The PDK used here is ASAP7 with modified .lib files: the timing, capacitance and power values were changed, while the .lef, .gds and wire RC files are unchanged. All results below are for the modified .lib, and differ from what the original PDK gives.

**src/rtl/multicycle_control_unit_if.sv**
```systemverilog
// Memory request handshake between the multi-cycle controller and the memory.
//   memRequest : controller asks for an access (held until memReady)
//   memWrite   : with memRequest, 1 = store, 0 = read
//   memReady   : memory completion strobe for the current request
interface multicycle_control_unit_if;
  logic memRequest;
  logic memWrite;
  logic memReady;

  modport master (
    output memRequest,
    output memWrite,
    input  memReady
  );

  modport slave (
    input  memRequest,
    input  memWrite,
    output memReady
  );
endinterface

```
**src/rtl/multicycle_control_unit.sv**
```systemverilog
// Sequencing controller for the multi-cycle RISC-V core (R-type, ld, sd, beq).
// Walks each instruction through FETCH/DECODE/EXECUTE/MEM/WB states and drives
// datapath selects, enables, the ALU operation code and the memory handshake.
// Ports:
//   clock, resetN      : clock, asynchronous active-low reset
//   mem (master)       : memRequest/memWrite out, memReady in
//   opcodeInput        : opcode field of the instruction register
//   zeroInput          : ALU zero flag, used in BRANCH
//   irWrite, pcWrite   : IR / PC load enables (depend on memReady / zeroInput)
//   pcSource, ALUOperationOutput, ALUSrcA, ALUSrcB, regWrite, memToReg
//                      : registered per-state datapath controls
//   retire             : pulse on the final cycle of an instruction
//   illegalInstruction, busError : sticky trap flags
//   stateOutput        : current state encoding for debug
module multicycle_control_unit #(
  parameter int unsigned MEM_TIMEOUT = 255
) (
  input  logic                       clock,
  input  logic                       resetN,
  multicycle_control_unit_if.master  mem,
  input  logic [6:0]                 opcodeInput,
  input  logic                       zeroInput,
  output logic                       irWrite,
  output logic                       pcWrite,
  output logic                       pcSource,
  output logic [1:0]                 ALUOperationOutput,
  output logic                       ALUSrcA,
  output logic [1:0]                 ALUSrcB,
  output logic                       regWrite,
  output logic                       memToReg,
  output logic                       retire,
  output logic                       illegalInstruction,
  output logic                       busError,
  output logic [3:0]                 stateOutput
);

  localparam int unsigned WAIT_W  = 8;
  localparam int unsigned STATE_W = 4;

  localparam logic [6:0] OP_LD  = 7'b0000011;
  localparam logic [6:0] OP_SD  = 7'b0100011;
  localparam logic [6:0] OP_R   = 7'b0110011;
  localparam logic [6:0] OP_BEQ = 7'b1100011;

  typedef enum logic [STATE_W-1:0] {
    IDLE     = 4'd0,
    FETCH    = 4'd1,
    DECODE   = 4'd2,
    MEMADDR  = 4'd3,
    MEMREAD  = 4'd4,
    MEMWB    = 4'd5,
    MEMWRITE = 4'd6,
    EXECUTE  = 4'd7,
    RWB      = 4'd8,
    BRANCH   = 4'd9,
    TRAP     = 4'd10
  } state_e;

  // Moore datapath controls, registered from the next state.
  typedef struct packed {
    logic       memRequest;
    logic       memWrite;
    logic       pcSource;
    logic [1:0] aluOp;
    logic       aluSrcA;
    logic [1:0] aluSrcB;
    logic       regWrite;
    logic       memToReg;
  } ctrl_t;

  state_e              state_q, state_d;
  logic                run_q;
  logic [WAIT_W-1:0]   wait_q, wait_d;
  logic                ill_q, ill_d;
  logic                bus_q, bus_d;
  ctrl_t               ctrl_q, ctrl_d;

  logic                mem_state_c;
  logic                timeout_c;

  // States that hold a memory request open and therefore count wait cycles.
  assign mem_state_c = (state_q == FETCH) || (state_q == MEMREAD) ||
                       (state_q == MEMWRITE);

  // Last permitted wait cycle: memReady still low here means a bus error.
  assign timeout_c = (wait_q == WAIT_W'(MEM_TIMEOUT - 1));

  // Next-state, wait counter, sticky flags and next Moore controls.
  always_comb begin
    state_d = state_q;
    wait_d  = wait_q;
    ill_d   = ill_q;
    bus_d   = bus_q;
    ctrl_d  = '0;

    case (state_q)
      // Hold IDLE for one edge after reset release before the first fetch.
      IDLE: if (run_q) state_d = FETCH;

      FETCH: begin
        if (mem.memReady) begin
          state_d = DECODE;
        end else if (timeout_c) begin
          state_d = TRAP;
          bus_d   = 1'b1;
        end
      end

      DECODE: begin
        case (opcodeInput)
          OP_LD, OP_SD: state_d = MEMADDR;
          OP_R:         state_d = EXECUTE;
          OP_BEQ:       state_d = BRANCH;
          default: begin
            state_d = TRAP;
            ill_d   = 1'b1;
          end
        endcase
      end

      MEMADDR: state_d = (opcodeInput == OP_SD) ? MEMWRITE : MEMREAD;

      MEMREAD: begin
        if (mem.memReady) begin
          state_d = MEMWB;
        end else if (timeout_c) begin
          state_d = TRAP;
          bus_d   = 1'b1;
        end
      end

      MEMWRITE: begin
        if (mem.memReady) begin
          state_d = FETCH;
        end else if (timeout_c) begin
          state_d = TRAP;
          bus_d   = 1'b1;
        end
      end

      MEMWB:   state_d = FETCH;
      EXECUTE: state_d = RWB;
      RWB:     state_d = FETCH;
      BRANCH:  state_d = FETCH;
      TRAP:    state_d = TRAP;
      default: state_d = TRAP;
    endcase

    // Counter restarts on every state change; a ready cycle ends the wait.
    if (state_d != state_q) begin
      wait_d = '0;
    end else if (mem_state_c && !mem.memReady) begin
      wait_d = wait_q + WAIT_W'(1);
    end

    case (state_d)
      FETCH: begin
        ctrl_d.memRequest = 1'b1;
        ctrl_d.aluSrcB    = 2'b01;
      end
      // Branch target (PC + imm) is precomputed into ALUOut here.
      DECODE: begin
        ctrl_d.aluSrcB = 2'b10;
      end
      MEMADDR: begin
        ctrl_d.aluSrcA = 1'b1;
        ctrl_d.aluSrcB = 2'b10;
      end
      MEMREAD: begin
        ctrl_d.memRequest = 1'b1;
      end
      MEMWRITE: begin
        ctrl_d.memRequest = 1'b1;
        ctrl_d.memWrite   = 1'b1;
      end
      MEMWB: begin
        ctrl_d.regWrite = 1'b1;
        ctrl_d.memToReg = 1'b1;
      end
      EXECUTE: begin
        ctrl_d.aluSrcA = 1'b1;
        ctrl_d.aluOp   = 2'b10;
      end
      RWB: begin
        ctrl_d.regWrite = 1'b1;
      end
      BRANCH: begin
        ctrl_d.aluSrcA  = 1'b1;
        ctrl_d.aluOp    = 2'b01;
        ctrl_d.pcSource = 1'b1;
      end
      default: ctrl_d = '0;
    endcase
  end

  // State, counter, flags and controls; reset forces every control low.
  always_ff @(posedge clock or negedge resetN) begin
    if (!resetN) begin
      state_q <= IDLE;
      run_q   <= 1'b0;
      wait_q  <= '0;
      ill_q   <= 1'b0;
      bus_q   <= 1'b0;
      ctrl_q  <= '0;
    end else begin
      state_q <= state_d;
      run_q   <= 1'b1;
      wait_q  <= wait_d;
      ill_q   <= ill_d;
      bus_q   <= bus_d;
      ctrl_q  <= ctrl_d;
    end
  end

  assign mem.memRequest     = ctrl_q.memRequest;
  assign mem.memWrite       = ctrl_q.memWrite;
  assign pcSource           = ctrl_q.pcSource;
  assign ALUOperationOutput = ctrl_q.aluOp;
  assign ALUSrcA            = ctrl_q.aluSrcA;
  assign ALUSrcB            = ctrl_q.aluSrcB;
  assign regWrite           = ctrl_q.regWrite;
  assign memToReg           = ctrl_q.memToReg;

  // Enables that must react to memReady / zeroInput within the same cycle.
  assign irWrite = (state_q == FETCH) && mem.memReady;
  assign pcWrite = irWrite || ((state_q == BRANCH) && zeroInput);
  assign retire  = ((state_q == MEMWRITE) && mem.memReady) ||
                   (state_q == MEMWB) || (state_q == RWB) ||
                   (state_q == BRANCH);

  assign illegalInstruction = ill_q;
  assign busError           = bus_q;
  assign stateOutput        = state_q;

endmodule

```
**src/flat_wrapper.sv**
```systemverilog
// flat-port wrapper written by rule: the top's interface ports become plain ports
module multicycle_control_unit_flat 
#(
  parameter int unsigned MEM_TIMEOUT = 255
)
  (clock, resetN, opcodeInput, zeroInput, irWrite, pcWrite, pcSource, ALUOperationOutput, ALUSrcA, ALUSrcB, regWrite, memToReg, retire, illegalInstruction, busError, stateOutput, mem_memRequest, mem_memWrite, mem_memReady);
  multicycle_control_unit_if mem_i ();
  input  logic clock;
  input  logic resetN;
  input  logic [6:0] opcodeInput;
  input  logic zeroInput;
  output logic irWrite;
  output logic pcWrite;
  output logic pcSource;
  output logic [1:0] ALUOperationOutput;
  output logic ALUSrcA;
  output logic [1:0] ALUSrcB;
  output logic regWrite;
  output logic memToReg;
  output logic retire;
  output logic illegalInstruction;
  output logic busError;
  output logic [3:0] stateOutput;
  output wire logic [$bits(mem_i.memRequest)-1:0] mem_memRequest;
  output wire logic [$bits(mem_i.memWrite)-1:0] mem_memWrite;
  input wire logic [$bits(mem_i.memReady)-1:0] mem_memReady;
  assign mem_memRequest = mem_i.memRequest;
  assign mem_memWrite = mem_i.memWrite;
  assign mem_i.memReady = mem_memReady;
  multicycle_control_unit #(.MEM_TIMEOUT(MEM_TIMEOUT)) u_core (.clock(clock), .resetN(resetN), .mem(mem_i), .opcodeInput(opcodeInput), .zeroInput(zeroInput), .irWrite(irWrite), .pcWrite(pcWrite), .pcSource(pcSource), .ALUOperationOutput(ALUOperationOutput), .ALUSrcA(ALUSrcA), .ALUSrcB(ALUSrcB), .regWrite(regWrite), .memToReg(memToReg), .retire(retire), .illegalInstruction(illegalInstruction), .busError(busError), .stateOutput(stateOutput));
endmodule
```
**config.mk**
```make
export PLATFORM = asap7
export DESIGN_NAME = multicycle_control_unit_flat
export DESIGN_NICKNAME = d
export VERILOG_FILES = /design/src/rtl/multicycle_control_unit_if.sv /design/src/rtl/multicycle_control_unit.sv /design/src/flat_wrapper.sv
export SDC_FILE = /design/constraint.sdc
export NUM_CORES = 1
export LEC_CHECK = 0
export BC_NLDM_LIB_FILES = /design/modified/asap7sc7p5t_AO_RVT_FF_nldm_211120.lib /design/modified/asap7sc7p5t_INVBUF_RVT_FF_nldm_220122.lib /design/modified/asap7sc7p5t_OA_RVT_FF_nldm_211120.lib /design/modified/asap7sc7p5t_SIMPLE_RVT_FF_nldm_211120.lib /design/modified/asap7sc7p5t_SEQ_RVT_FF_nldm_220123.lib
export BUFFER_PORTS_ARGS = -buffer_cell BUFx2_ASAP7_75t_R
export CAP_MARGIN = 25
export CORE_MARGIN = 2
export CORE_UTILIZATION = 40
export CORNER = BC
export CTS_BUF_LIST = BUFx8_ASAP7_75t_R
export DETAILED_ROUTE_END_ITERATION = 16
export GPL_ROUTABILITY_DRIVEN = 0
export GPL_TIMING_DRIVEN = 1
export PLACE_DENSITY = 0.63
export SLEW_MARGIN = 10
export SYNTH_ARGS = -nofsm -noshare
export SYNTH_HDL_FRONTEND = slang
export SYNTH_SLANG_ARGS = --single-unit
```
**constraint.sdc**
```tcl
# times in ps, capacitances in fF
create_clock -name clock -period 956 [get_ports clock]
set_input_delay 47.8 -clock clock [delete_from_list [all_inputs] [get_ports clock]]
set_output_delay 47.8 -clock clock [all_outputs]
set_load 5 [all_outputs]
```
**asap7_excerpts/config.mk**
```make
# Some lines of asap7/config.mk
# The design's config.mk overrides what is set with ?=.
export DONT_USE_CELLS          = *x1p*_ASAP7* *xp*_ASAP7*
export DONT_USE_CELLS          += SDF* ICG*
export IO_PLACER_H             ?= M4
export IO_PLACER_V             ?= M5
export MIN_ROUTING_LAYER       ?= M2
export MIN_CLK_ROUTING_LAYER   ?= M4
export MAX_ROUTING_LAYER       ?= M7
```
**asap7_excerpts/tech.lef**
```lef
# Some lines of asap7/lef/asap7_tech_1x_201209.lef
LAYER M2
  TYPE ROUTING ;
  DIRECTION HORIZONTAL ;
  WIDTH 0.018 ;
  PITCH 0.045 0.036 ;
END M2
LAYER M3
  TYPE ROUTING ;
  DIRECTION VERTICAL ;
  PITCH 0.036 ;
  WIDTH 0.018 ;
END M3
LAYER M4
  TYPE ROUTING ;
  DIRECTION HORIZONTAL ;
  PITCH 0.048 ;
  WIDTH 0.024 ;
END M4
LAYER M5
  TYPE ROUTING ;
  DIRECTION VERTICAL ;
  PITCH 0.048 ;
  WIDTH 0.024 ;
END M5
LAYER M6
  TYPE ROUTING ;
  DIRECTION HORIZONTAL ;
  PITCH 0.064 ;
  WIDTH 0.032 ;
END M6
LAYER M7
  TYPE ROUTING ;
  DIRECTION VERTICAL ;
  PITCH 0.064 ;
  WIDTH 0.032 ;
  TYPE ROUTING ;
  DIRECTION VERTICAL ;
END M7
# Some lines of asap7/lef/asap7sc7p5t_28_R_1x_220121a.lef
SITE asap7sc7p5t
  CLASS CORE ;
  SIZE 0.054 BY 0.270 ;
END asap7sc7p5t
```
**asap7_excerpts/setRC.tcl**
```tcl
# Some lines of asap7/setRC.tcl
# kohm/um and fF/um, for estimates until the routed wires are extracted.
set_layer_rc -layer M2 -resistance 4.62311E-02 -capacitance 1.84542E-01
set_layer_rc -layer M3 -resistance 3.63251E-02 -capacitance 1.53955E-01
set_layer_rc -layer M4 -resistance 2.03083E-02 -capacitance 1.89434E-01
set_layer_rc -layer M5 -resistance 1.93005E-02 -capacitance 1.71593E-01
set_layer_rc -layer M6 -resistance 1.18619E-02 -capacitance 1.76146E-01
set_layer_rc -layer M7 -resistance 1.25311E-02 -capacitance 1.47030E-01
set_wire_rc -signal -resistance 3.23151E-02 -capacitance 1.73323E-01
set_wire_rc -clock -resistance 5.13971E-02 -capacitance 1.44549E-01
```
**asap7_excerpts/modified/cells.lib**
```liberty
/* Modified .lib (not the original ASAP7 values) */
/* Excerpt of the modified library that the flow read. Cells: for some kinds of gate, the type with
   the most total area after synthesis of the first run. Some cells of the worst setup path after
   layout of the first run are included. Some of that path's arcs have their delay table, with only
   the index points near the path's slews and loads. Further tables are examples, with their first
   few index points only. All files have the units and conditions of the first. Everything else is
   left out. */
/* /design/modified/asap7sc7p5t_AO_RVT_FF_nldm_211120.lib (modified) */
library (asap7sc7p5t_AO_RVT_FF_nldm_211120) {
  delay_model : table_lookup;
  capacitive_load_unit (1,ff);
  leakage_power_unit : "1pW";
  time_unit : "1ps";
  voltage_unit : "1V";
  nom_voltage : 0.77;
  lu_table_template (delay_template_7x7_x1) {
    variable_1 : input_net_transition;
    variable_2 : total_output_net_capacitance;
  }
  cell (AO21x1_ASAP7_75t_R) {
    area : 0.08748;
    leakage_power () {
      value : 137.785;
    }
    pin (Y) {
      direction : output;
      function : "(A1 * A2) + (B)";
      timing () {
        related_pin : "A2";
        timing_sense : positive_unate;
        timing_type : combinational;
        cell_rise (delay_template_7x7_x1) {
          index_1 ("40, 80, 160");
          index_2 ("0.72, 1.44");
          values ( \
            "22.7441, 25.5617", \
            "27.196, 30.0657", \
            "32.6908, 35.7816" \
          );
        }
      }
    }
    pin (A1) {
      direction : input;
      capacitance : 0.78121;
    }
    pin (A2) {
      direction : input;
      capacitance : 0.799058;
    }
    pin (B) {
      direction : input;
      capacitance : 0.799423;
    }
  }
}
/* /design/modified/asap7sc7p5t_INVBUF_RVT_FF_nldm_220122.lib (modified) */
library (asap7sc7p5t_INVBUF_RVT_FF_nldm_211120) {
  lu_table_template (delay_template_7x7_x1) {
    variable_1 : input_net_transition;
    variable_2 : total_output_net_capacitance;
  }
  power_lut_template (power_template_7x7_x1) {
    variable_1 : input_transition_time;
    variable_2 : total_output_net_capacitance;
  }
  cell (BUFx6f_ASAP7_75t_R) {
    area : 0.1458;
    leakage_power () {
      value : 281.804;
    }
    pin (Y) {
      direction : output;
      function : "A";
      timing () {
        related_pin : "A";
        timing_sense : positive_unate;
        timing_type : combinational;
        cell_rise (delay_template_7x7_x1) {
          index_1 ("5, 10, 20");
          index_2 ("2.88, 5.76");
          values ( \
            "17.9992, 20.7341", \
            "20.5359, 23.2569", \
            "24.6175, 27.3702" \
          );
        }
      }
    }
    pin (A) {
      direction : input;
      capacitance : 1.7731;
    }
  }
  cell (INVx1_ASAP7_75t_R) {
    area : 0.04374;
    leakage_power () {
      value : 32.29;
    }
    pin (Y) {
      direction : output;
      function : "!A";
      timing () {
        related_pin : "A";
        timing_sense : negative_unate;
        timing_type : combinational;
        cell_rise (delay_template_7x7_x1) {
          index_1 ("5, 10, 20");
          index_2 ("0.72, 1.44, 2.88");
          values ( \
            "4.89066, 6.75026, 10.3917", \
            "6.28242, 8.33379, 11.9588", \
            "8.25202, 10.9769, 15.2706" \
          );
        }
      }
      internal_power () {
        related_pin : "A";
        rise_power (power_template_7x7_x1) {
          index_1 ("5, 10");
          index_2 ("0.72, 1.44");
          values ( \
            "0.110841, 0.114156", \
            "0.106721, 0.108716" \
          );
        }
      }
    }
    pin (A) {
      direction : input;
      capacitance : 1.04609;
    }
  }
}
/* /design/modified/asap7sc7p5t_OA_RVT_FF_nldm_211120.lib (modified) */
library (asap7sc7p5t_OA_RVT_FF_nldm_211120) {
  lu_table_template (delay_template_7x7_x1) {
    variable_1 : input_net_transition;
    variable_2 : total_output_net_capacitance;
  }
  cell (OA211x2_ASAP7_75t_R) {
    area : 0.11664;
    leakage_power () {
      value : 177.989;
    }
    pin (Y) {
      direction : output;
      function : "(A1 * B * C) + (A2 * B * C)";
      timing () {
        related_pin : "A1";
        timing_sense : positive_unate;
        timing_type : combinational;
        cell_rise (delay_template_7x7_x1) {
          index_1 ("5, 10");
          index_2 ("1.44, 2.88, 5.76");
          values ( \
            "21.2949, 24.4679, 29.7084", \
            "22.8566, 25.9243, 31.19" \
          );
        }
      }
    }
    pin (A1) {
      direction : input;
      capacitance : 0.568224;
    }
    pin (A2) {
      direction : input;
      capacitance : 0.59894;
    }
    pin (B) {
      direction : input;
      capacitance : 0.458868;
    }
    pin (C) {
      direction : input;
      capacitance : 0.469624;
    }
  }
}
/* /design/modified/asap7sc7p5t_SIMPLE_RVT_FF_nldm_211120.lib (modified) */
library (asap7sc7p5t_SIMPLE_RVT_FF_nldm_250407) {
  lu_table_template (delay_template_7x7) {
    variable_1 : input_net_transition;
    variable_2 : total_output_net_capacitance;
  }
  power_lut_template (power_template_7x7) {
    variable_1 : input_transition_time;
    variable_2 : total_output_net_capacitance;
  }
  cell (AND3x1_ASAP7_75t_R) {
    area : 0.08748;
    cell_leakage_power : 72.865;
    leakage_power () {
      value : 72.865;
    }
    pin (Y) {
      direction : output;
      function : "(A * B * C)";
    }
    pin (A) {
      direction : input;
      capacitance : 0.908118;
    }
    pin (B) {
      direction : input;
      capacitance : 0.851301;
    }
    pin (C) {
      direction : input;
      capacitance : 0.89713;
    }
  }
  cell (AND3x2_ASAP7_75t_R) {
    area : 0.10206;
    pin (Y) {
      direction : output;
      function : "(A * B * C)";
      timing () {
        related_pin : "C";
        timing_sense : positive_unate;
        timing_type : combinational;
        cell_rise (delay_template_7x7) {
          index_1 ("10, 20");
          index_2 ("1.44, 2.88");
          values ( \
            "32.5503, 36.9707", \
            "34.4795, 38.9021" \
          );
        }
      }
    }
    pin (A) {
      direction : input;
      capacitance : 0.909235;
    }
    pin (B) {
      direction : input;
      capacitance : 0.851146;
    }
    pin (C) {
      direction : input;
      capacitance : 0.89727;
    }
  }
  cell (AND4x2_ASAP7_75t_R) {
    area : 0.11664;
    pin (Y) {
      direction : output;
      function : "(A * B * C * D)";
      timing () {
        related_pin : "D";
        timing_sense : positive_unate;
        timing_type : combinational;
        cell_rise (delay_template_7x7) {
          index_1 ("10, 20, 40");
          index_2 ("5.76, 11.52");
          values ( \
            "53.6255, 67.1835", \
            "55.1987, 68.758", \
            "57.817, 71.4305" \
          );
        }
      }
    }
    pin (A) {
      direction : input;
      capacitance : 0.913019;
    }
    pin (B) {
      direction : input;
      capacitance : 0.852962;
    }
    pin (C) {
      direction : input;
      capacitance : 0.8498;
    }
    pin (D) {
      direction : input;
      capacitance : 0.874446;
    }
  }
  cell (MAJx2_ASAP7_75t_R) {
    area : 0.13122;
    cell_leakage_power : 251.528;
    leakage_power () {
      value : 251.528;
    }
    pin (Y) {
      direction : output;
      function : "(A * B) + (A * C) + (B * C)";
      timing () {
        related_pin : "A";
        timing_sense : positive_unate;
        timing_type : combinational;
        cell_rise (delay_template_7x7) {
          index_1 ("5, 10");
          index_2 ("1.44, 2.88, 5.76");
          values ( \
            "25.6211, 29.585, 36.3661", \
            "27.8478, 31.8056, 38.5702" \
          );
        }
      }
    }
    pin (A) {
      direction : input;
      capacitance : 0.924125;
    }
    pin (B) {
      direction : input;
      capacitance : 1.75098;
    }
    pin (C) {
      direction : input;
      capacitance : 1.50788;
    }
  }
  cell (NAND2x1_ASAP7_75t_R) {
    area : 0.08748;
    cell_leakage_power : 88.3576;
    leakage_power () {
      value : 88.3576;
    }
    pin (Y) {
      direction : output;
      function : "(!A) + (!B)";
      internal_power () {
        related_pin : "B";
        rise_power (power_template_7x7) {
          index_1 ("5, 10");
          index_2 ("0.72, 1.44");
          values ( \
            "0.261582, 0.285994", \
            "0.238578, 0.259758" \
          );
        }
      }
    }
    pin (A) {
      direction : input;
      capacitance : 1.28399;
    }
    pin (B) {
      direction : input;
      capacitance : 1.28585;
    }
  }
  cell (NAND2x2_ASAP7_75t_R) {
    area : 0.1458;
    pin (Y) {
      direction : output;
      function : "(!A) + (!B)";
      timing () {
        related_pin : "B";
        timing_sense : negative_unate;
        timing_type : combinational;
        cell_fall (delay_template_7x7) {
          index_1 ("40, 80");
          index_2 ("2.88, 5.76, 11.52");
          values ( \
            "11.3118, 15.9979, 23.2578", \
            "13.5481, 19.8367, 29.5066" \
          );
        }
      }
    }
    pin (A) {
      direction : input;
      capacitance : 2.49792;
    }
    pin (B) {
      direction : input;
      capacitance : 2.64389;
    }
  }
  cell (NOR2x1_ASAP7_75t_R) {
    area : 0.08748;
    cell_leakage_power : 66.5157;
    leakage_power () {
      value : 66.5157;
    }
    pin (Y) {
      direction : output;
      function : "(!A * !B)";
      timing () {
        related_pin : "A";
        timing_sense : negative_unate;
        timing_type : combinational;
        cell_rise (delay_template_7x7) {
          index_1 ("5, 10");
          index_2 ("0.72, 1.44");
          values ( \
            "7.75681, 9.91643", \
            "9.1501, 11.3786" \
          );
        }
      }
    }
    pin (A) {
      direction : input;
      capacitance : 1.48164;
    }
    pin (B) {
      direction : input;
      capacitance : 1.5017;
    }
  }
  cell (OR3x1_ASAP7_75t_R) {
    area : 0.08748;
    cell_leakage_power : 89.5522;
    leakage_power () {
      value : 89.5522;
    }
    pin (Y) {
      direction : output;
      function : "(A) + (B) + (C)";
    }
    pin (A) {
      direction : input;
      capacitance : 0.777897;
    }
    pin (B) {
      direction : input;
      capacitance : 0.729693;
    }
    pin (C) {
      direction : input;
      capacitance : 0.769059;
    }
  }
  cell (OR5x1_ASAP7_75t_R) {
    area : 0.11664;
    pin (Y) {
      direction : output;
      function : "(A) + (B) + (C) + (D) + (E)";
      timing () {
        related_pin : "E";
        timing_sense : positive_unate;
        timing_type : combinational;
        cell_fall (delay_template_7x7) {
          index_1 ("20, 40, 80");
          index_2 ("1.44, 2.88");
          values ( \
            "59.1488, 67.3973", \
            "62.9768, 71.2338", \
            "67.9523, 76.4571" \
          );
        }
      }
    }
    pin (A) {
      direction : input;
      capacitance : 0.675135;
    }
    pin (B) {
      direction : input;
      capacitance : 0.621749;
    }
    pin (C) {
      direction : input;
      capacitance : 0.619364;
    }
    pin (D) {
      direction : input;
      capacitance : 0.619847;
    }
    pin (E) {
      direction : input;
      capacitance : 0.668362;
    }
  }
  cell (TIEHIx1_ASAP7_75t_R) {
    area : 0.04374;
    cell_leakage_power : 1.15025;
    leakage_power () {
      value : 1.15025;
    }
    pin (H) {
      direction : output;
      function : "1";
    }
  }
  cell (XOR2x2_ASAP7_75t_R) {
    area : 0.16038;
    cell_leakage_power : 212.922;
    leakage_power () {
      value : 212.922;
    }
    pin (Y) {
      direction : output;
      function : "(A * !B) + (!A * B)";
      timing () {
        related_pin : "B";
        timing_sense : non_unate;
        timing_type : combinational;
        cell_rise (delay_template_7x7) {
          index_1 ("20, 40, 80");
          index_2 ("1.44, 2.88");
          values ( \
            "38.5591, 42.127", \
            "44.5823, 48.1342", \
            "53.3625, 56.9191" \
          );
        }
      }
    }
    pin (A) {
      direction : input;
      capacitance : 1.53357;
    }
    pin (B) {
      direction : input;
      capacitance : 1.66588;
    }
  }
}
/* /design/modified/asap7sc7p5t_SEQ_RVT_FF_nldm_220123.lib (modified) */
library (asap7sc7p5t_SEQ_RVT_FF_nldm_220123) {
  lu_table_template (delay_template_7x7) {
    variable_1 : input_net_transition;
    variable_2 : total_output_net_capacitance;
  }
  power_lut_template (passive_power_template_7x1) {
    variable_1 : input_transition_time;
  }
  cell (DFFASRHQNx1_ASAP7_75t_R) {
    area : 0.37908;
    leakage_power () {
      value : 215.458;
    }
    pin (QN) {
      direction : output;
      function : "IQN";
      timing () {
        related_pin : "CLK";
        timing_sense : non_unate;
        timing_type : rising_edge;
        cell_rise (delay_template_7x7) {
          index_1 ("20, 40, 80");
          index_2 ("5.76, 11.52, 23.04, 46.08");
          values ( \
            "75.2751, 95.8924, 134.29, 210.199", \
            "80.1846, 100.793, 139.215, 215.001", \
            "86.6104, 107.23, 145.57, 221.566" \
          );
        }
      }
    }
    pin (CLK) {
      direction : input;
      capacitance : 0.704413;
      internal_power () {
        when : "(!D * !RESETN * !SETN * !QN)";
        rise_power (passive_power_template_7x1) {
          index_1 ("5, 10, 20");
          values ( \
            "0.344535, 0.33955, 0.334721" \
          );
        }
      }
    }
    pin (D) {
      direction : input;
      capacitance : 0.872801;
    }
    pin (RESETN) {
      direction : input;
      capacitance : 1.12407;
    }
    pin (SETN) {
      direction : input;
      capacitance : 1.63024;
    }
    ff (IQN,IQNN) {
      clear : "!SETN";
      clocked_on : "CLK";
      next_state : "!D";
      preset : "!RESETN";
    }
  }
}
```
# results with the modified .lib
Yosys cells after proc, flatten, opt, wreduce, memory -nomap -nowiden

Index checks and enable logic that the tools add are counted.

Register bits after elaboration: 25
Bits of input ports: 11
Output and inout bits: 19

Reduce and logical (&&, ||, !) cells: 23
Equality and inequality tests: 24
Bitwise logic cells: 2
$add $sub $neg: 1
Mux-type cells: 18

Operator list:

| cell                | count |
|---|---|
| $eq 4x3->1 const B  | 8 |
| $pmux 4 s8          | 1 |
| $mux 4              | 5 |
| $eq 4x2->1 const B  | 4 |
| $eq 4x4->1 const B  | 4 |
| $mux 8              | 2 |
| $eq 7x6->1 const B  | 2 |
| $pmux 4 s3          | 1 |
| $reduce_or 3->1     | 4 |
| $add 8x1->8 const B | 1 |
| $eq 4x1->1 const B  | 2 |
| $eq 8x8->1 const B  | 1 |
| $pmux 2 s2          | 2 |
| $eq 7x2->1 const B  | 1 |
| $eq 7x7->1 const B  | 1 |
| $logic_or 1x1->1    | 6 |
| $mux 1              | 6 |
| $reduce_or 2->1     | 3 |
| $logic_and 1x1->1   | 4 |
| $logic_not 4->1     | 1 |
| $ne 4x4->1          | 1 |
| $reduce_or 4->1     | 1 |
| $reduce_and 3->1    | 1 |
| $mux 2              | 1 |
| 4 further kinds     | 5 |

Depth between registers and ports, before layout

Gate-level depths: netlist of the first run.

Depth after elaboration: 7
Depth in mapped cells: 8
Mapped depth without buffers: 7

Worst setup path before layout of the first run

OpenSTA, ideal clock, no wires.

Kind: register to register
From: register u_core.state_q[0] (netlist: u_core.stateOutput[0])
To: register u_core.wait_q[5]
Data arrival time: 326.3 ps
Cell stages (with the launch flop): 8
Slack: 610.5 ps
Buffers on the path: 1
Path through: DFFASRHQNx1 -> BUFx8 -> AO21x1 -> AND4x2 -> NAND2x2 -> OR5x1 -> XOR2x2 -> AND3x2

Longest elaborated chain between the ends: 5
Elaborated cells on any way between the ends: 23
Classes of those cells: 10 x eq/ne; 7 x mux; 6 x reduce/logical

RTL lines:

| element                                                 | line                                                           | text |
|---|---|---|
| from (decl)                                             | multicycle_control_unit.sv:71                                  | `state_e state_q, state_d;` |
| from (signal assigned)                                  | multicycle_control_unit.sv:206                                 | `state_q <= state_d;` |
| $eq 4x4->1, or another cell as far along                | multicycle_control_unit.sv:96                                  | `case (state_q)` |
| $reduce_or 3->1 (no line), or another cell as far along | n/a                                                            |  |
| $pmux 4 s8 / $logic_or 1x1->1 (equally long branches)   | multicycle_control_unit.sv:96, multicycle_control_unit.sv:82   |  |
| $ne 4x4->1 / $logic_and 1x1->1 (equally long branches)  | multicycle_control_unit.sv:150, multicycle_control_unit.sv:152 |  |
| $mux 8 / $reduce_bool 2->1 (equally long branches)      | n/a                                                            |  |
| to (signal assigned)                                    | multicycle_control_unit.sv:208                                 | `wait_q <= wait_d;` |
| to (decl)                                               | multicycle_control_unit.sv:73                                  | `logic [WAIT_W-1:0] wait_q, wait_d;` |

Several ways; a longest one is shown, not always the timed one.
A chain may end at the register's enable or synchronous reset.

Final worst setup path of the first run

From: register u_core.state_q[2] (netlist: u_core.stateOutput[2])
To: register u_core.wait_q[5]

The elaborated chain is that of the path after synthesis.

Cells and area after synthesis of the first run, for the excerpt's cell types

Cells by type:

| cell type                     | count | area of all instances (um^2) |
|---|---|---|
| DFFASRHQNx1                   | 24    | 9.098 |
| INVx1                         | 27    | 1.181 |
| NAND2x1                       | 12    | 1.050 |
| AND3x1                        | 9     | 0.787 |
| AND4x2                        | 6     | 0.700 |
| AO21x1                        | 8     | 0.700 |
| OA211x2                       | 5     | 0.583 |
| NOR2x1                        | 6     | 0.525 |
| XOR2x2                        | 3     | 0.481 |
| BUFx6f                        | 3     | 0.437 |
| OR3x1                         | 4     | 0.350 |
| OR5x1                         | 3     | 0.350 |
| AND3x2                        | 2     | 0.204 |
| NAND2x2                       | 1     | 0.146 |
| MAJx2                         | 1     | 0.131 |
| TIEHIx1                       | 1     | 0.044 |
| types not in the excerpt (24) | 41    | 4.899 |
| all cells                     | 156   | 21.666 |

Worst setup path after layout of the first run, arc by arc

Extracted parasitics: loads include the wires, and delays are computed at the effective capacitance, not at the whole load.

Kind: register to register
Launch clock arrival: 59.4 ps

Arcs:

| cell type   | arc       | transitions  | wire delay to the input (ps) | slew at the input (ps) | output load (fF) | cell delay (ps) | arrival at the output (ps) |
|---|---|---|---|---|---|---|---|
| DFFASRHQNx1 | CLK to QN | rise to rise | 0.0                          | 22.8                   | 14.12            | 104.3           | 163.7 |
| AO21x1      | A2 to Y   | rise to rise | 1.7                          | 118.4                  | 0.94             | 30.7            | 196.1 |
| AND4x2      | D to Y    | rise to rise | 0.1                          | 13.4                   | 7.08             | 57.0            | 253.2 |
| NAND2x2     | B to Y    | rise to fall | 0.5                          | 46.9                   | 7.61             | 18.8            | 272.5 |
| OR5x1       | E to Y    | fall to fall | 1.0                          | 27.3                   | 2.70             | 67.6            | 341.1 |
| XOR2x2      | B to Y    | fall to rise | 0.3                          | 37.1                   | 0.96             | 42.5            | 384.0 |
| AND3x2      | C to Y    | rise to rise | 0.1                          | 10.9                   | 0.91             | 31.1            | 415.1 |

Data arrival time: 415.2 ps
Required time: 1000.4 ps
Slack: 585.2 ps

# results with the modified .lib
==> results of run 1 <==
## report_power, final
part / switching (mW) / total (mW) / internal, mW
clock network: 0.0144 / 0.0304 / 0.0160
logic: 0.00395 / 0.00516 / 0.00119
registers: 0.0000490 / 0.0228 / 0.0228
total: 0.0184 / 0.0583 / 0.0400
## metrics by stage
stage / total power [mW] / area [um^2]
finish: 0.0583 / 26.0
global route: 0.0602 / 26.0
CTS: 0.0589 / 26.0
detailed placement: 0.0287 / 25.5
global placement: 0.0287 / 25.5
floorplan: 0.0259 / 22.7
## state kept, by name (all words and copies together) (netlist names)
name	count
u_core.ALUOperationOutput	1
u_core.run_q	1
u_core.mem.memWrite	1
u_core.ALUSrcB	2
u_core.memToReg	1
u_core.illegalInstruction	1
u_core.mem.memRequest	1
u_core.ALUSrcA	1
u_core.busError	1
u_core.pcSource	1
u_core.stateOutput	4
u_core.wait_q	8
u_core.regWrite	1
## final cells by class
type	instances	area [um^2]
clock buffer	3	0.525
fill	302	25.2
inverter	30	1.41
multi-input combinational	94	10.2
sequential	24	9.10
tap	52	1.52
tie	25	1.09
timing repair buffer	29	2.11
## kinds of logic after synthesis
group                      count (synthesis)
xor gates and xnor gates                   4
AOI/OAI and AO/OA                         25
adders and majority gates                  1
buffers and inverters                     37
other                                      1
and+or+nand+nor                           64
DFF                                       24
## placed cells by master (no fill, tap or decap), drive strengths merged, types with 2 or more instances in the layout
master     count
INV           30
OR4            5
OR3            6
XOR2           3
OA211          5
AND5           2
OA21           2
NAND2         13
AO21           8
NOR2           6
AND2           5
DFFASRHQN     24
TIEHI         25
NOR3           2
BUF           32
AND3          11
OR5            3
AOI22          2
AND4           9
OAI21          3
## path summary, 6_finish.rpt
check / endpoint / slack (ps)
worst max-delay path: u_core.wait_q[5] / 585
worst min-delay path: u_core.pcSource / 17
worst max register to register: u_core.wait_q[5] / 585
worst min register to register: u_core.illegalInstruction / 49
max in group asynchronous: u_core.illegalInstruction / 908
min in group clock: u_core.memToReg / 25
## routing by layer
layer / up-vias / track usage, % / wire, um
M1: 604 / - / -
M2: 846 / 9.19 / 154
M3: 85 / 8.38 / 206
M4: 21 / 1.81 / 50
M5: 0 / 1.47 / 18
M6: 0 / 0 / 0
M7: - / 0 / 0
==> flow_summary.json, run 1 <==
{
  "synth_fa_ha_area_share_pct": 0.606,
  "io_pins": 30,
  "synth_cells": 156,
  "synth_area_um2": 21.7,
  "crit_start": "u_core.stateOutput[2]",
  "diodes": 0,
  "ff2ff_path_depth": 6,
  "syn_avg_cell_area_um2": 0.139,
  "cts-root-buf": "BUFx8",
  "dieArea_um2": 129,
  "postRouteAntennaNets": 0,
  "final-setup-viol-count": 0,
  "path_cells": "AO21x1 > AND4x2 > NAND2x2 > OR5x1 > XOR2x2 > AND3x2",
  "critical_path_depth": 6,
  "wl_per_cell_um": 1.67,
  "ys_warn_count": 1,
  "final.setup.tns_ps": 0,
  "synth_xor_area_share_pct": 2.96,
  "yosys.area.top_type": "DFFASRHQNx1",
  "post-cts-setup-buffers": 0,
  "r2r_start": "u_core.stateOutput[2]",
  "drcViolationCount": 0,
  "power_leakage_nw": 16.7,
  "chipHeight_um": 11.4,
  "first_iter_violations": 44,
  "wl_um": 430,
  "synth_comb_area_leader": "simple AND/OR/NAND/NOR gates",
  "yosysMostFrequentCell": "INVx1",
  "firstDrtPassIters": 4,
  "synth_simple_gate_area_share_pct": 30.3,
  "crit_buf_inv": 0,
  "required_ps": 1000,
  "status": "complete, no violations",
  "slew_violations": 0,
  "synth_compound_area_share_pct": 13.4,
  "hpwl_um": 346,
  "core_area_um2": 51.2,
  "place_ws_ps": 592,
  "grt_max_degree": 25,
  "die_w_um": 11.4,
  "crit_path_end_kind": "flop",
  "dpl.cell_count": 254,
  "ys.flop_type": "DFFASRHQNx1",
  "synth.distinct_cells": 40,
  "syn_to_final_growth_pct": 20.1,
  "crit_path_start_kind": "flop",
  "grt_pass1_vias": 1474,
  "fin_util_pct": 50.8,
  "max_cap_violations": 0,
  "postLayoutSetupSlackWorst_ps": 585,
  "fin_crit_ps": 371,
  "yosysSeqAreaShare_pct": 42.0,
  "path_delay_family": "simple AND/OR/NAND/NOR gates",
  "vias": 1556,
  "avgViaCountPerCell": 6.05,
  "worst-setup-path-type": "flop to flop",
  "path_max_fanout": 13,
  "synth_common_cells": "INVx1, DFFASRHQNx1, NAND2x1",
  "power.density_mw_per_mm2": 2240,
  "clockBufferDepth": 2,
  "overflow": 0,
  "hold_violations": 0,
  "grt_pass1_wl_um": 710,
  "grt.total_usage_pct": 4.28,
  "vdd_ir_drop_max_uv": 715,
  "cts_buffers": 3,
  "synthTopCellsByArea": "DFFASRHQNx1, INVx1, NAND2x1",
  "maxSlewHeadroom_pct": 48.8,
  "hold_path_class": "input pin to asynchronous set/reset pin",
  "critPathArrivalTime_ps": 415,
  "cts_hold_buffers": 0,
  "cp_slowest_cell": "DFFASRHQNx1",
  "tightest_slew_ps": 164,
  "drive_above_1_share_pct": 33.7,
  "clk_latency_ps": 61,
  "h-tree-depth": 1,
  "post-route-period-util_pct": 38.8,
  "clock-sinks": 24,
  "fin_cells": 257,
  "fmax_ghz": 2.70,
  "post_cts_resized": 0,
  "io_buffers": 29,
  "synth_top_area_share_pct": 42.0,
  "whs_ps": 17.3,
  "clk_pin_slew_worst_paths_ps": 23,
  "finClkSkew_ps": 3.60,
  "synthArstFlopShare_pct": 100,
  "fin_nets": 218,
  "synth-seq-cells": 24,
  "grt_setup_unrepaired": "no",
  "slowest_delay_ps": 104,
  "fp-row-count": 26,
  "initial_core_util_pct": 42.3,
  "cts_tree": "built"
}
Power figures use the tool's default switching activity.
==> run 2, diff against run 1 <==
Settings changed: ABC_AREA set to 1, PLACE_DENSITY 0.63 to 0.62.
Clock period 956 ps to 370 ps, I/O delays scaled along.
# results with the modified .lib
==> run 2 against run 1 <==
Against the previous run: non-clock buffer count rose by 4; clock power grew to 2.8 times the previous value; utilization decreased by 0.29 points; synthesized cell count rose by 39%; global-route usage fell by 0.31 points; synthesized area grew 26%; critical endpoint is now u_core.wait_q[0]; largest power group unchanged.
==> flow_summary.json, run 2 <==
{
  "final-setup-viol-count": 0,
  "syn_to_final_growth_pct": 18.6,
  "fin_nets": 285,
  "first_iter_violations": 9,
  "power.density_mw_per_mm2": 5030,
  "synthArstFlopShare_pct": 100,
  "finClkSkew_ps": 3.12,
  "combPwrFrac_pct": 9.8,
  "post_cts_resized": 0,
  "avgViaCountPerCell": 5.22,
  "wl_m4_um": 40,
  "vias": 1727,
  "io_pins": 30,
  "ys_warn_count": 1,
  "wl_per_cell_um": 1.39,
  "clkPwrFrac_pct": 53.1,
  "cts_hold_buffers": 4,
  "synth_top_area_share_pct": 33.4,
  "postRouteAntennaNets": 0,
  "overflow": 0,
  "p_sw_uw": 55.9,
  "die_w_um": 12.2,
  "max_cap_violations": 0,
  "layout_common_cells": "INVx1, NAND2x1, BUFx2",
  "hpwl_um": 396,
  "crit_path_end_kind": "flop",
  "final_common_cell": "INVx1",
  "maxSlewHeadroom_pct": 49.4,
  "path_cells": "INVx5 > NAND2x2 > NOR2x2 > OAI21x1 > INVx3 > NAND2x2 > NAND3x2 > INVx4 > NAND2x2 > NAND2x2 > NAND3x1 > INVx2",
  "post-route-period-util_pct": 91.3,
  "yosysSeqAreaShare_pct": 33.4,
  "place_ws_ps": 38.2,
  "wl_m2_um": 178,
  "wl_m3_um": 228,
  "grt_setup_unrepaired": "no",
  "fin_area_um2": 32.3,
  "dieArea_um2": 150,
  "cts-root-buf": "BUFx8",
  "worst-setup-path-type": "flop to flop",
  "yosys.area.top_type": "DFFASRHQNx1",
  "clockBufferDepth": 2,
  "fp-row-count": 29,
  "clk_latency_ps": 62,
  "grt_pass1_wl_um": 771,
  "diodes": 0,
  "synth_common_cells": "INVx1, NAND2x1, DFFASRHQNx1",
  "cts_buffers": 3,
  "h-tree-depth": 1,
  "clock-sinks": 24,
  "grt.total_usage_pct": 3.97,
  "yosysMostFrequentCell": "INVx1",
  "grt_pass1_vias": 1673,
  "hold_violations": 0,
  "synth-seq-cells": 24,
  "top_register": "u_core.wait_q",
  "place_area_um2": 31.4,
  "ys.flop_type": "DFFASRHQNx1",
  "swShare_pct": 34.4,
  "syn_avg_cell_area_um2": 0.125,
  "synth_area_um2": 27.2,
  "io_buffers": 29,
  "grt_max_degree": 25,
  "largest_reg_flops": 8,
  "fin_crit_ps": 338,
  "clk_pin_slew_worst_paths_ps": 25,
  "drcViolationCount": 0,
  "synth_cells": 217,
  "postLayoutSetupSlackWorst_ps": 32.1,
  "status": "complete, no violations",
  "final.setup.tns_ps": 0,
  "chipHeight_um": 12.2,
  "path_max_fanout": 8,
  "cts_tree": "built",
  "post-cts-setup-buffers": 0,
  "wl_um": 461,
  "core_area_um2": 63.8,
  "cp_slowest_cell": "DFFASRHQNx1",
  "p_seq_share_pct": 37.2,
  "synthTopCellsByArea": "DFFASRHQNx1, NAND2x1, NAND3x1",
  "initial_core_util_pct": 42.6,
  "tightest_slew_ps": 162,
  "vdd_ir_drop_max_uv": 1920,
  "fmax_ghz": 2.96,
  "slowest_delay_ps": 109,
  "power_leakage_nw": 21.8,
  "required_ps": 417,
  "crit_path_start_kind": "flop",
  "critPathArrivalTime_ps": 385,
  "drive_above_1_share_pct": 25.6,
  "slew_violations": 0,
  "firstDrtPassIters": 2,
  "p_int_uw": 106,
  "p_total_uw": 162,
  "critPathMostFrequentCell": "NAND2x2",
  "num-fill-cells": 359,
  "synth.distinct_cells": 28,
  "hold_path_class": "input pin to flop"
}
[run 2: cell count changes after synthesis, sizes merged, moves of 9 or more]
cell	change
AND3	-10
AND4	-9
INV	+30
NAND2	+33
NAND3	+16
NOR2	+19
OAI21	+15
[run 2: worst max-delay path: cells and delay by family, from the launching register on]
family / cells / cell delay (ps)
DFF: 1 / 109
and+or+nand+nor: 7 / 107
buffers and inverters: 4 / 56
AOI/OAI and AO/OA: 1 / 42
[run 2: stage by stage]
step / hold WS, ps / util [%] / cells
2_1_floorplan: -2.63 / - / 241
3_3_place_gp: 48.9 / 49.1 / 323
3_5_place_dp: 48.1 / 49.1 / 323
4_1_cts: 2.75 / 50.5 / 331
5_1_grt: 4.41 / 50.5 / 331
6_report: 4.20 / 50.5 / 331
[run 2: power by group through the flow]
stage | clock, mW | combinational [mW] | sequential, mW
4_1_cts | 0.0876 | 0.0159 | 0.0603
5_1_grt | 0.0904 | 0.0167 | 0.0603
2_1_floorplan | 0 | 0.00848 | 0.0623
3_5_place_dp | 0 | 0.0151 | 0.0624
3_3_place_gp | 0 | 0.0151 | 0.0624
6_report | 0.0861 | 0.0159 | 0.0603
[run 2: worst paths after layout]
check                                           from                         to  slack (ps)  depth (start not counted)
max                            u_core.stateOutput[0]           u_core.wait_q[0]          32                         12
min                                     mem_memReady      u_core.stateOutput[1]           4                          4
max reg2reg                    u_core.stateOutput[0]           u_core.wait_q[0]          32                         12
min reg2reg                u_core.illegalInstruction  u_core.illegalInstruction          49                          1
max in group asynchronous                     resetN           u_core.wait_q[2]         333                          2
min in group asynchronous                     resetN            u_core.regWrite           7                          2
[run 2: final cells by class]
| cell class | instances | area (um^2) | share of cell area, % |
|---|---|---|---|
| Sequential cell | 24 | 9.10 | 28.2 |
| Multi-Input combinational cell | 127 | 14.4 | 44.6 |
| Clock buffer | 3 | 0.525 | 1.63 |
| Inverter | 60 | 2.97 | 9.22 |
| Tap cell | 58 | 1.69 | 5.24 |
| Timing Repair Buffer | 33 | 2.41 | 7.46 |
| Tie cell | 25 | 1.09 | 3.39 |
| Clock inverter | 1 | 0.0729 | 0.226 |
[run 2: metal layers]
layer	share of wire (%)	track usage (%)	vias to the layer above
M7	0	0	-
M6	0	0	0
M5	2.8	1.12	0
M4	8.7	1.78	17
M3	49	8.16	64
M2	39	8.18	924
M1	-	-	722
[run 2: kinds of logic (layout without fill, tap and decap cells)]
logic type / count (synthesis) / after routing / share of synthesized area [%]
simple gates: 92 / 92 / 37.4
compound gates: 29 / 29 / 12.1
buf+inv: 65 / 97 / 13.5
xor+xnor: 6 / 6 / 3.54
flops: 24 / 24 / 33.4
other cells: 1 / 25 / 0.161
==> run 3, diff against run 2 <==
Settings changed: CORE_UTILIZATION 40 to 50, PLACE_DENSITY 0.62 to 0.74.
# results with the modified .lib
==> run 3 against run 2 <==
Against the previous run: utilization increased by 12 points; register-to-register slack about the same; die area decreased by 14%; critical path depth unchanged; clock power increased by 10%; clock skew increased by 1.2 ps; global-route usage increased by 0.57 points; largest cell class unchanged.
==> flow_summary.json, run 3 (synthesis results as in run 2) <==
{
  "layout_common_cells": "INVx1, NAND2x1, BUFx2",
  "final.setup.tns_ps": 0,
  "whs_ps": 2.77,
  "place_area_um2": 31.2,
  "final_common_cell": "INVx1",
  "cts_tree": "built",
  "clk_latency_ps": 62,
  "wl_um": 462,
  "cts-root-buf": "BUFx8",
  "drive_above_1_share_pct": 25.4,
  "critPathArrivalTime_ps": 384,
  "place_ws_ps": 39.6,
  "path_max_fanout": 8,
  "fp-row-count": 26,
  "dieArea_um2": 129,
  "grt_pass1_vias": 1630,
  "grt.total_usage_pct": 4.55,
  "postRouteAntennaNets": 0,
  "top_register": "u_core.wait_q",
  "path_cells": "INVx5 > NAND2x2 > NOR2x2 > OAI21x1 > INVx3 > NAND2x2 > NAND3x2 > INVx4 > NAND2x2 > NAND2x2 > NAND3x1 > INVx2",
  "core_area_um2": 51.2,
  "firstDrtPassIters": 3,
  "io_pins": 30,
  "fin_nets": 284,
  "hold_violations": 0,
  "first_iter_violations": 51,
  "dpl.cell_count": 317,
  "drcViolationCount": 0,
  "critPathMostFrequentCell": "NAND2x2",
  "h-tree-depth": 1,
  "final-setup-viol-count": 0,
  "cts_buffers": 3,
  "crit_path_end_kind": "flop",
  "syn_to_final_growth_pct": 18.1,
  "grt_pass1_wl_um": 755,
  "tightest_slew_ps": 162,
  "fin_cells": 324,
  "fin_crit_ps": 338,
  "io_buffers": 29,
  "crit_path_start_kind": "flop",
  "status": "complete, no violations",
  "avgViaCountPerCell": 5.39,
  "power.density_mw_per_mm2": 5330,
  "finClkSkew_ps": 4.35,
  "initial_core_util_pct": 53.2,
  "postLayoutSetupSlackWorst_ps": 32.5,
  "grt_max_degree": 25,
  "slew_violations": 0,
  "rrSetupSlack_ps": 32,
  "fin_area_um2": 32.1,
  "p_total_uw": 171,
  "clockBufferDepth": 2,
  "maxSlewHeadroom_pct": 49.4,
  "clock-sinks": 24,
  "clk_pin_slew_worst_paths_ps": 24,
  "cp_slowest_cell": "DFFASRHQNx1",
  "slowest_delay_ps": 108,
  "die_w_um": 11.4,
  "max_cap_violations": 0,
  "grt_setup_unrepaired": "no",
  "fmax_ghz": 2.96,
  "overflow": 0,
  "hold_path_class": "input pin to flop",
  "power_leakage_nw": 21.8,
  "post-cts-setup-buffers": 0,
  "cts_hold_buffers": 2,
  "diodes": 0,
  "post_cts_resized": 0,
  "vdd_ir_drop_max_uv": 2590,
  "post-route-period-util_pct": 91.2,
  "required_ps": 416,
  "largest_reg_flops": 8,
  "wl_per_cell_um": 1.43,
  "worst-setup-path-type": "flop to flop",
  "vias": 1746,
  "chipHeight_um": 11.4,
  "fin_util_pct": 62.8,
  "hpwl_um": 387
}
run 3: path summary, 6_finish.rpt:
path,to,cells after the start,from
min,u_core.ALUOperationOutput[1],3,opcodeInput[6]
max reg2reg,u_core.wait_q[4],12,u_core.stateOutput[0]
max,u_core.wait_q[4],12,u_core.stateOutput[0]
min reg2reg,u_core.illegalInstruction,1,u_core.illegalInstruction
max in group asynchronous,u_core.ALUOperationOutput[1],2,resetN
min in group asynchronous,u_core.wait_q[4],2,resetN
run 3: per-layer routing:
metal / vias to the layer above / routed length (um) / share of wire [%] / global-route usage, %
M7: - / 0 / 0 / 0
M6: 0 / 0 / 0 / 0
M5: 0 / 17 / 3.7 / 1.43
M4: 21 / 31 / 6.7 / 0.983
M3: 62 / 225 / 49 / 9.10
M2: 943 / 188 / 41 / 10.5
M1: 720 / - / - / -
run 3: worst max-delay path, delay by kind of cell (launching register included):
kind	cells	cell delay, ps
and+or+nand+nor	7	108
DFF	1	108
AOI/OAI and AO/OA	1	43
buffers and inverters	4	56
run 3: cell type report:
cell class / count / area (um^2)
flip-flops and latches: 24 / 9.10
multi-input cells: 127 / 14.4
fillers: 293 / 19.1
tie cells: 25 / 1.09
clock buffers: 4 / 0.700
inverters: 60 / 2.97
repair buffers: 32 / 2.33
well taps: 52 / 1.52
run 3: report_power, final:
part / switching (mW) / total [mW] / internal (mW)
registers: 0.000133 / 0.0603 / 0.0602
clock network: 0.0401 / 0.0950 / 0.0549
logic: 0.0122 / 0.0159 / 0.00371
total: 0.0524 / 0.171 / 0.119
